[config.mk]
export PLATFORM = asap7
export DESIGN_NAME = fpu_op_sequencer
export DESIGN_NICKNAME = d
export VERILOG_FILES = /design/src/rtl/fpu_op_sequencer.sv
export SDC_FILE = /design/constraint.sdc
export NUM_CORES = 1
export LEC_CHECK = 0
export BUFFER_PORTS_ARGS = -buffer_cell BUFx2_ASAP7_75t_R
export CAP_MARGIN = 40
export CORE_MARGIN = 1
export CORE_UTILIZATION = 50
export CORNER = BC
export CTS_BUF_LIST = BUFx16f_ASAP7_75t_R
export CTS_CLUSTER_DIAMETER = 5
export CTS_CLUSTER_SIZE = 10
export DETAILED_ROUTE_END_ITERATION = 16
export PLACE_DENSITY = 0.84
export SYNTH_ARGS = -nofsm -noshare
export SYNTH_HDL_FRONTEND = slang
export SYNTH_SLANG_ARGS = --single-unit
[constraint.sdc]
# times in ps, capacitances in fF
create_clock -name clk -period 380 [get_ports clk]
set_clock_uncertainty 15 [all_clocks]
set_input_delay 76 -clock clk [delete_from_list [all_inputs] [get_ports clk]]
set_output_delay 76 -clock clk [all_outputs]
set_load 1 [all_outputs]
[src/rtl/fpu_op_sequencer.sv]
`default_nettype none
// ============================================================================
//  Module      : fpu_op_sequencer
//  Description : Single-outstanding command sequencer in front of a
//                floating-point datapath. Latches operands, waits a
//                per-opcode latency, captures the selected result and
//                holds it until the response handshake completes.
//  Revision    : 1.0 - initial release
// ============================================================================
module fpu_op_sequencer #(
    parameter int LAT_ADD = 1,
    parameter int LAT_MUL = 2,
    parameter int LAT_DIV = 4,
    parameter int LAT_CMP = 1
) (
    input  logic        clk,
    input  logic        rst,
    input  logic        cmd_valid,
    output logic        cmd_ready,
    input  logic [2:0]  cmd_op,
    input  logic [31:0] cmd_a,
    input  logic [31:0] cmd_b,
    output logic [31:0] alu_in1,
    output logic [31:0] alu_in2,
    output logic        alu_op,
    input  logic [31:0] alu_add_res,
    input  logic [31:0] alu_mul_res,
    input  logic [31:0] alu_div_res,
    input  logic        alu_cmp_res,
    output logic        rsp_valid,
    input  logic        rsp_ready,
    output logic [31:0] rsp_data,
    output logic        rsp_err,
    output logic        busy
);

    // A latency of zero still needs one WAIT cycle to capture the result.
    localparam int c_lat_add = (LAT_ADD == 0) ? 1 : LAT_ADD;
    localparam int c_lat_mul = (LAT_MUL == 0) ? 1 : LAT_MUL;
    localparam int c_lat_div = (LAT_DIV == 0) ? 1 : LAT_DIV;
    localparam int c_lat_cmp = (LAT_CMP == 0) ? 1 : LAT_CMP;

    // Counter preload: the WAIT cycle that sees zero is the capture cycle.
    localparam logic [3:0] c_cnt_add = 4'(c_lat_add - 1);
    localparam logic [3:0] c_cnt_mul = 4'(c_lat_mul - 1);
    localparam logic [3:0] c_cnt_div = 4'(c_lat_div - 1);
    localparam logic [3:0] c_cnt_cmp = 4'(c_lat_cmp - 1);

    localparam logic [2:0] c_op_add = 3'd0;
    localparam logic [2:0] c_op_sub = 3'd1;
    localparam logic [2:0] c_op_mul = 3'd2;
    localparam logic [2:0] c_op_div = 3'd3;
    localparam logic [2:0] c_op_cmp = 3'd4;

    // The 4-bit counter cannot represent latencies beyond 15.
    generate
        if (LAT_ADD > 15 || LAT_MUL > 15 || LAT_DIV > 15 || LAT_CMP > 15 ||
            LAT_ADD < 0  || LAT_MUL < 0  || LAT_DIV < 0  || LAT_CMP < 0) begin : g_lat_range_err
            $error("fpu_op_sequencer: LAT_* parameters must lie in 0..15");
        end
    endgenerate

    typedef enum logic [1:0] {
        IDLE = 2'd0,
        WAIT = 2'd1,
        DONE = 2'd2
    } state_t;

    state_t      r_state;
    state_t      w_next;
    logic [3:0]  r_cnt;
    logic [2:0]  r_op;
    logic        w_accept;
    logic        w_illegal;
    logic [3:0]  w_cnt_load;
    logic [31:0] w_result;

    assign w_illegal = (cmd_op > c_op_cmp);

    // State register; reset always returns to IDLE and drops any command in flight.
    always_ff @(posedge clk) begin
        if (rst) begin
            r_state <= IDLE;
        end else begin
            r_state <= w_next;
        end
    end

    // Next-state and handshake/status outputs, decoded from the current state.
    always_comb begin
        w_next    = r_state;
        w_accept  = 1'b0;
        cmd_ready = rst;
        rsp_valid = 1'b0;
        busy      = 1'b1;
        case (r_state)
            IDLE: begin
                cmd_ready = 1'b1;
                busy      = 1'b0;
                w_accept  = cmd_valid;
                if (cmd_valid) begin
                    w_next = w_illegal ? DONE : WAIT;
                end
            end
            WAIT: begin
                if (r_cnt == 4'd0) begin
                    w_next = DONE;
                end
            end
            DONE: begin
                rsp_valid = 1'b1;
                if (rsp_ready) begin
                    w_next = IDLE;
                end
            end
            default: begin
                w_next = IDLE;
            end
        endcase
    end

    // Per-opcode counter preload and result selection for the latched opcode.
    always_comb begin
        w_cnt_load = 4'd0;
        case (cmd_op)
            c_op_add, c_op_sub: w_cnt_load = c_cnt_add;
            c_op_mul:           w_cnt_load = c_cnt_mul;
            c_op_div:           w_cnt_load = c_cnt_div;
            c_op_cmp:           w_cnt_load = c_cnt_cmp;
            default:            w_cnt_load = 4'd0;
        endcase
        w_result = 32'd0;
        case (r_op)
            c_op_add, c_op_sub: w_result = alu_add_res;
            c_op_mul:           w_result = alu_mul_res;
            c_op_div:           w_result = alu_div_res;
            c_op_cmp:           w_result = {31'd0, alu_cmp_res};
            default:            w_result = 32'd0;
        endcase
    end

    // Operand latching on accept, latency countdown, and result capture.
    always_ff @(posedge clk) begin
        if (rst) begin
            alu_in1  <= 32'd0;
            alu_in2  <= 32'd0;
            alu_op   <= 1'b0;
            r_op     <= 3'd0;
            r_cnt    <= 4'd0;
            rsp_data <= 32'd0;
            rsp_err  <= 1'b0;
        end else begin
            if (w_accept) begin
                alu_in1 <= cmd_a;
                alu_in2 <= cmd_b;
                alu_op  <= (cmd_op == c_op_sub);
                r_op    <= cmd_op;
                if (w_illegal) begin
                    // Illegal opcodes answer immediately with an error response.
                    r_cnt    <= 4'd0;
                    rsp_data <= 32'd0;
                    rsp_err  <= 1'b1;
                end else begin
                    r_cnt <= w_cnt_load;
                end
            end else if (r_state == WAIT) begin
                if (r_cnt == 4'd0) begin
                    rsp_data <= w_result;
                    rsp_err  <= 1'b0;
                end else begin
                    r_cnt <= r_cnt - 4'd1;
                end
            end
        end
    end

endmodule
`default_nettype wire

==> impl_metrics.ini, run 1 <==
[logic_synthesis]
synth-seq-area-share_pct = 42.06
synth_fp_nets = 769
synth_top_area_share_pct = 42.06
synth_xor_xnor_area_share_pct = 0
synth-seq-cells = 107
ys_warn_count = 1
synth_cells = 601
synth_comb_area_leader = compound AO/OA/AOI/OAI gates
synth-compound-area-share_pct = 25.75
synth_simple_gate_area_share_pct = 20.03
syn_area_um2 = 74.18
synth-adder-area-share_pct = 0
synth_area_leaders = DFFHQNx1 42%, OA211x2 11%, AND2x2 8.0%
yosysTopAreaCell = DFFHQNx1
yosys.cell_types.count = 30
avgSynthCellArea_um2 = 0.1234

[cells_and_area]
drive_gt1_share_pct = 63.24
fin_nets = 1009
final_util_pct = 67.32
layout_common_cells = 268 x BUFx2, 109 x INVx1, 107 x DFFHQNx1
design_area_um2 = 97.18
syn2layout_area_growth_pct = 30.99
layout.cells.most_common = BUFx2
antennaDiodeCount = 0

[clocking]
cts_sinks = 107
numCtsBuffers = 9
clk_pin_slew_ps = 10
insertion_delay_ps = 38
cts_hold_buf = 0
cts_resized = 0
cts-root-buf = BUFx16f
htreeDepth = 3
cts_tree = built
post-cts-setup-buffers = 0
cts_buffer_depth = 2

[place]
gp_congestion = 0.6006
dp_slack_ps = 112.2
hpwlAfterDp_um = 1400
dpl_cell_area_um2 = 93.08
port_buffers = 268

[route]
drc = 0
viasPerCell = 6.654
num_vias = 6215
antenna_left = 0
wl_per_cell_um = 1.907
wirelength_um = 1781
drt_pass1_iterations = 3
drtIter0Drc = 171

[worst_hold_path]
min_path_cells = 2
whs_endpoint = rsp_data[30]
hold_path_class = reg2reg
worst_hold_startpoint = rsp_data[30]

[grt]
grt.total_usage_pct = 10.73
grt-busiest-layer = M3
grt_max_degree = 58
grt_pass1_vias = 6218
globalRoutem3Util_pct = 21.04
grt.m2_usage_pct = 20.57
m4_usage_pct = 5.398
grt_pass1_wl_um = 2777
overflow = 0

[floorplan]
die_y_um = 14.18
core_area_um2 = 144.3
rows = 44
die_area_um2 = 201.1
io_pins = 269
die_w_um = 14.18
initial_core_util_pct = 51.39

[status]
outcome = finished clean

[critical_path]
r2r_slack_ps = 120
worstPathMaxFanout = 33
path_class = reg2reg
end_kind = register
r2r_cells = 4
r2r-end = rsp_data[24]
crit_chain = NAND3x2 > NOR2x1 > NOR2x2 > AO32x2
cp_slowest_stage_delay_ps = 69
worstPathArrival_ps = 273
r2r_start = r_state[0]
cp_slowest_cell = DFFHQNx1
crit_path_start = r_state[0]
cp-start-kind = register
crit_required_ps = 393

[timing]
period_needed_ps = 259.8
rsz0062_at_grt = no
hold_violations = 0
tightest_slew_ps = 174.0
worst_hold_slack_ps = 31.47
timing.fmax_ghz = 3.850
maxSlewHeadroom_pct = 45.63
timing.final.ws_setup_ps = 120.2
fin_tns_setup_ps = 0
finalMaxSlewViolations = 0
fin_crit_sh_pct = 68.36
setup_violations = 0

[power_and_ir_drop]
p_leak_nw = 64.84
peakVddDrop_uv = 4463
p_per_area_nw_per_um2 = 13280

[job]
maxCapViolCount = 0
[through the flow]
| stage | instances | power (mW) |
|---|---|---|
| 3_3_place_gp | 917 | 0.8585 |
| 3_5_place_dp | 918 | 0.8643 |
| 4_1_cts | 934 | 1.296 |
| 5_1_grt | 934 | 1.322 |
| 2_1_floorplan | 601 | 0.7727 |
| 6_report | 934 | 1.290 |
[routing by layer]
metal / share of wire (%) / wire length [um]
M5: 9.7 / 172
M7: 0 / 0
M6: 0 / 0
M3: 45 / 806
M2: 32 / 569
M4: 13 / 232
[layout make-up]
type                       count  area [um2]
timing repair buffer         276       20.47
inverter                     109       4.884
sequential                   107       31.20
clock inverter                 5      0.5686
tap                           88       2.566
multi-input combinational    338       33.96
fill                         746       47.17
clock buffer                  11       3.528
[worst max path at each step]
stage	to	slack [ps]	cells after the start
finish	rsp_data[24]	120	4
global route	rsp_data[18]	106	4
CTS	rsp_data[3]	120	4
detailed placement	rsp_data[15]	112	5
global placement	rsp_data[12]	115	5
floorplan	rsp_data[10]	173	5
[Yosys cell counts]
master / instances
DFFHQNx1: 107
INVx1: 107
AND2x2: 68
OA211x2: 68
AO21x1: 66
OR2x2: 65
BUFx2: 38
AO32x2: 30
BUFx6f: 7
AND4x1: 6
NAND2x1: 6
AND3x1: 4
NOR2x1: 4
OA21x2: 4
OR3x1: 3
AND4x2: 2
AO32x1: 2
AOI21x1: 2
AND2x4: 1
AND3x4: 1
AO211x2: 1
AO31x2: 1
BUFx12f: 1
BUFx3: 1
INVx2: 1
INVx8: 1
NAND3x2: 1
NOR2x2: 1
OAI21x1: 1
OR4x1: 1
[cells by family after synthesis]
kind of cell,after synthesis
buffers and inverters,156
AO/OA/AOI/OAI,175
flip-flops,107
AND/OR/NAND/NOR,163
[power breakdown]
group	leakage (nW)	switching (mW)	internal, mW
combinational	43.7	0.148	0.193
sequential	17.3	0.0169	0.494
clock	3.83	0.169	0.269
total	64.8	0.334	0.956
[critical path, delay by kind of cell, from the launching register on]
family / cells / cell delay (ps)
flops: 1 / 69
compound gates: 1 / 27
simple gates: 3 / 130
[sequential cells by signal (all words and copies together), names as in the netlist]
name	flops
alu_in1	32
alu_in2	32
alu_op	1
r_cnt	4
r_op	3
r_state	2
rsp_data	32
rsp_err	1
No activity file was read; power rests on OpenSTA's default activity.
==> run 2, diff against run 1 <==
--- a/config.mk
+++ b/config.mk
@@ -8,13 +8,13 @@
 export BUFFER_PORTS_ARGS = -buffer_cell BUFx2_ASAP7_75t_R
 export CAP_MARGIN = 40
 export CORE_MARGIN = 1
-export CORE_UTILIZATION = 50
+export CORE_UTILIZATION = 44
 export CORNER = BC
 export CTS_BUF_LIST = BUFx16f_ASAP7_75t_R
 export CTS_CLUSTER_DIAMETER = 5
 export CTS_CLUSTER_SIZE = 10
 export DETAILED_ROUTE_END_ITERATION = 16
-export PLACE_DENSITY = 0.84
+export PLACE_DENSITY = 0.78
 export SYNTH_ARGS = -nofsm -noshare
 export SYNTH_HDL_FRONTEND = slang
 export SYNTH_SLANG_ARGS = --single-unit
==> constraint.sdc (replaced) <==
# times in ps, capacitances in fF
create_clock -name clk -period 220 [get_ports clk]
set_clock_uncertainty 15 [all_clocks]
set_input_delay 44 -clock clk [delete_from_list [all_inputs] [get_ports clk]]
set_output_delay 44 -clock clk [all_outputs]
set_load 1 [all_outputs]
==> impl_metrics.ini, run 2 (synthesis results as in run 1) <==
[status]
outcome = finished clean

[route]
wirelength_um = 1803
drtIter0Drc = 173
drc = 0
highest_layer = M5
num_vias = 6132
wl_per_cell_um = 1.898
m4_length_um = 204
antenna_left = 0
viasPerCell = 6.455
drt_pass1_iterations = 4
wl_m2_um = 595
m3_length_um = 806

[critical_path]
r2r_cells = 5
crit_chain = BUFx3 > INVx1 > AND2x2 > BUFx2
cp_slowest_stage_delay_ps = 46
cp_slowest_cell = DFFHQNx2
r2r_slack_ps = 19
path_class = reg2out
cp-start-kind = register
crit_required_ps = 161
worstPathArrival_ps = 149
end_kind = output port
r2r-end = rsp_data[20]
r2r_start = r_state[0]
worstPathMaxFanout = 8

[power_and_ir_drop]
internal-power_mw = 1.617
peakVddDrop_uv = 7439
p_sw_mw = 0.5757
power_frac_comb_pct = 27.5
p_sw_share_pct = 26.25
p_leak_nw = 65.60
power_frac_seq_pct = 40.0
fin_total_pwr_mw = 2.193
p_per_area_nw_per_um2 = 22440
clkPwrFrac_pct = 32.4

[clocking]
cts-root-buf = BUFx16f
insertion_delay_ps = 39
htreeDepth = 3
cts_hold_buf = 0
cts_tree = built
numCtsBuffers = 9
cts_sinks = 107
clk_pin_slew_ps = 10
cts_buffer_depth = 2

[timing]
worst_hold_slack_ps = 6.214
tightest_slew_ps = 89.27
hold_violations = 0
period_needed_ps = 208.2
fin_crit_sh_pct = 94.64
rsz0062_at_grt = no
finalMaxSlewViolations = 0
timing.final.ws_setup_ps = 11.78
fin_tns_setup_ps = 0
timing.fmax_ghz = 4.803
maxSlewHeadroom_pct = 72.10
setup_violations = 0

[cells_and_area]
layout_common_cells = 268 x BUFx2, 108 x INVx1, 106 x DFFHQNx1
syn2layout_area_growth_pct = 31.72
fin_nets = 1019
design_area_um2 = 97.72
antennaDiodeCount = 0
largestRegisters = alu_in1: 32 flops, alu_in2: 32 flops, rsp_data: 32 flops
layout.cells.most_common = BUFx2
drive_gt1_share_pct = 63.90

[place]
port_buffers = 268
gp_congestion = 0.5615
dp_slack_ps = 21.09
hpwlAfterDp_um = 1387
dpl_cell_area_um2 = 93.95

[worst_hold_path]
min_path_cells = 2
worst_hold_startpoint = rst
hold_path_class = in2reg
whs_endpoint = r_cnt[0]

[floorplan]
rows = 47
core_area_um2 = 163.8
io_pins = 269
die_w_um = 14.98
die_y_um = 14.98
die_area_um2 = 224.5
initial_core_util_pct = 45.30

[job]
maxCapViolCount = 0

[grt]
grt.total_usage_pct = 9.705
grt_pass1_wl_um = 2781
grt_pass1_vias = 5897
overflow = 0
grt_max_degree = 71
run 2: cell types whose count changed in the layout (fill, tap and decap cells not counted), sizes merged:
cell,before,now
BUF,287,296
INV,113,115
CKINVDC,1,0
run 2: through the flow:
step	cells	utilization (%)
2_1_floorplan	601	-
3_3_place_gp	932	57.37
3_5_place_dp	932	57.37
4_1_cts	948	59.56
5_1_grt	950	59.66
6_report	950	59.66
run 2: per-layer routing:
layer	up-vias	global-route usage [%]
M1	2485	-
M2	3020	18.33
M3	432	17.95
M4	195	4.823
M5	0	7.053
M6	0	0
M7	-	0
run 2: worst max-delay path, delay by kind of cell, from the launching register on:
family,cells,cell delay [ps]
buffers and inverters,3,49
flip-flops,1,46
AND/OR/NAND/NOR,1,16
run 2: worst max path at each step:
stage          startpoint      endpoint  cells past startpoint
4_1_cts        r_state[1]     rsp_valid                      4
2_1_floorplan  r_state[1]  rsp_data[10]                      5
3_3_place_gp   r_state[0]  rsp_data[26]                      5
5_1_grt        r_state[1]     rsp_valid                      4
6_report       r_state[1]     rsp_valid                      4
3_5_place_dp   r_state[0]  rsp_data[27]                      5
run 2: what timing repair did:
action                                  CTS  global route
endpoints found under the setup margin    1             1
gates resized for setup                   1             0
setup buffers                             0             2
run 2: power groups by stage:
| stage | clock, mW | combinational, mW | sequential [mW] |
|---|---|---|---|
| 2_1_floorplan | 0 | 0.437 | 0.897 |
| 3_3_place_gp | 0 | 0.600 | 0.898 |
| 3_5_place_dp | 0 | 0.602 | 0.899 |
| 4_1_cts | 0.718 | 0.604 | 0.880 |
| 5_1_grt | 0.736 | 0.634 | 0.880 |
| 6_report | 0.712 | 0.604 | 0.878 |
run 2: final cells by class:
class	instances	area, um2
Clock buffer	10	3.208
Clock inverter	6	0.3645
Fill cell	898	66.06
Inverter	109	4.884
Multi-Input combinational cell	338	33.96
Sequential cell	107	31.22
Tap cell	94	2.741
Timing Repair Buffer	286	21.35
==> run 3, diff against run 2 <==
--- a/config.mk
+++ b/config.mk
@@ -15,6 +15,7 @@
 export CTS_CLUSTER_SIZE = 10
 export DETAILED_ROUTE_END_ITERATION = 16
 export PLACE_DENSITY = 0.78
+export REMOVE_ABC_BUFFERS = 1
 export SYNTH_ARGS = -nofsm -noshare
 export SYNTH_HDL_FRONTEND = slang
 export SYNTH_SLANG_ARGS = --single-unit
==> impl_metrics.ini, run 3 (synthesis results as in run 1) <==
[critical_path]
crit_family = flip-flops
crit_chain = BUFx3 > AO21x1 > BUFx2
cp_slowest_cell = DFFHQNx1
crit_required_ps = 161
path_class = reg2out
worstPathArrival_ps = 155
crit_buf_inv = 2
worstPathMaxFanout = 5
cp-start-kind = register
cp_slowest_stage_delay_ps = 61
end_kind = output port

[route]
viasPerCell = 6.452
drc = 0
wirelength_um = 1825
antenna_left = 0
wl_per_cell_um = 1.923
m4_length_um = 170
wl_m2_um = 598
num_vias = 6123
drtIter0Drc = 175
m3_length_um = 862
drt_pass1_iterations = 4

[grt]
grt_pass1_wl_um = 2831
grt_pass1_vias = 5884
grt_max_degree = 66
overflow = 0
grt.total_usage_pct = 9.767

[cells_and_area]
layout.cells.most_common = BUFx2
fill_cells = 931
multi_input_area_um2 = 33.96
fin_nets = 1018
syn2layout_area_growth_pct = 32.88
largestRegisters = alu_in1: 32 flops, alu_in2: 32 flops, rsp_data: 32 flops
layout_common_cells = 268 x BUFx2, 107 x INVx1, 106 x DFFHQNx1
seqCellArea_um2 = 31.22
antennaDiodeCount = 0
drive_gt1_share_pct = 63.98

[floorplan]
die_w_um = 14.98
io_pins = 269
initial_core_util_pct = 45.30
rows = 47
die_y_um = 14.98
core_area_um2 = 163.8
die_area_um2 = 224.5

[timing]
worst_hold_slack_ps = 3.751
setup_violations = 0
timing.fmax_ghz = 4.665
period_needed_ps = 214.4
hold_violations = 0
rsz0062_at_grt = no
fin_tns_setup_ps = 0
finalMaxSlewViolations = 0
tightest_slew_ps = 101.1
fin_crit_sh_pct = 97.44
timing.final.ws_setup_ps = 5.642
maxSlewHeadroom_pct = 68.39

[clocking]
clk_pin_slew_ps = 13
numCtsBuffers = 9
insertion_delay_ps = 39
cts_buffer_depth = 2
cts-root-buf = BUFx16f
cts_tree = built
cts_sinks = 107
htreeDepth = 3

[place]
hpwlAfterDp_um = 1399
dp_slack_ps = 19.67
gp_congestion = 0.5758
port_buffers = 268

[power_and_ir_drop]
p_leak_nw = 66.05
p_per_area_nw_per_um2 = 22470
peakVddDrop_uv = 8597

[job]
maxCapViolCount = 0

[worst_hold_path]
hold_path_class = in2reg

[status]
outcome = finished clean
-- run 3: cell types whose count changed in the layout (fill, tap and decap cells not counted), sizes merged --
cell	delta
CKINVDC	+2
INV	-1
BUF	-2
-- run 3: worst paths after layout --
| check | startpoint | end | slack [ps] | cells after the start |
|---|---|---|---|---|
| max | r_state[0] | cmd_ready | 6 | 3 |
| min | rst | r_cnt[0] | 4 | 2 |
| max reg2reg | r_state[0] | alu_in1[2] | 10 | 3 |
| min reg2reg | rsp_data[30] | rsp_data[30] | 31 | 2 |
-- run 3: cell type report --
class / instances / area share (%)
clock buffers: 9 / 2.929
well taps: 94 / 2.781
flip-flops and latches: 107 / 31.67
multi-input cells: 338 / 34.45
repair buffers: 285 / 22.04
clock inverters: 7 / 1.183
inverters: 109 / 4.955
-- run 3: per-stage QoR --
step | util (%) | cell area (um2) | power (mW) | instances
6_report | 60.19 | 98.58 | 2.215 | 949
5_1_grt | 60.19 | 98.58 | 2.272 | 949
4_1_cts | 60.19 | 98.58 | 2.226 | 949
3_5_place_dp | 57.65 | 94.42 | 1.513 | 932
3_3_place_gp | 57.65 | 94.42 | 1.510 | 932
2_1_floorplan | - | 70.04 | 1.297 | 554
-- run 3: routing by layer --
layer  vias up  track usage [%]  part of all wire (%)
M1        2484                -                     -
M2        3015            18.31                    33
M3         415            19.37                    47
M4         209            4.141                   9.3
M5           0            6.199                    11
M6           0                0                     0
M7           -                0                     0
-- run 3: timing repair --
action / in CTS / in global routing
hold endpoints to repair: 0 / 0
hold buffers: 0 / 0
setup buffers: 1 / 0
gates resized for setup: 1 / 0
setup endpoints to repair: 1 / 0
-- run 3: power breakdown --
group,internal (mW),leakage [nW],switching (mW)
sequential,0.852,17.4,0.0258
combinational,0.352,45.1,0.263
clock,0.399,3.53,0.323
total,1.60,66.0,0.612
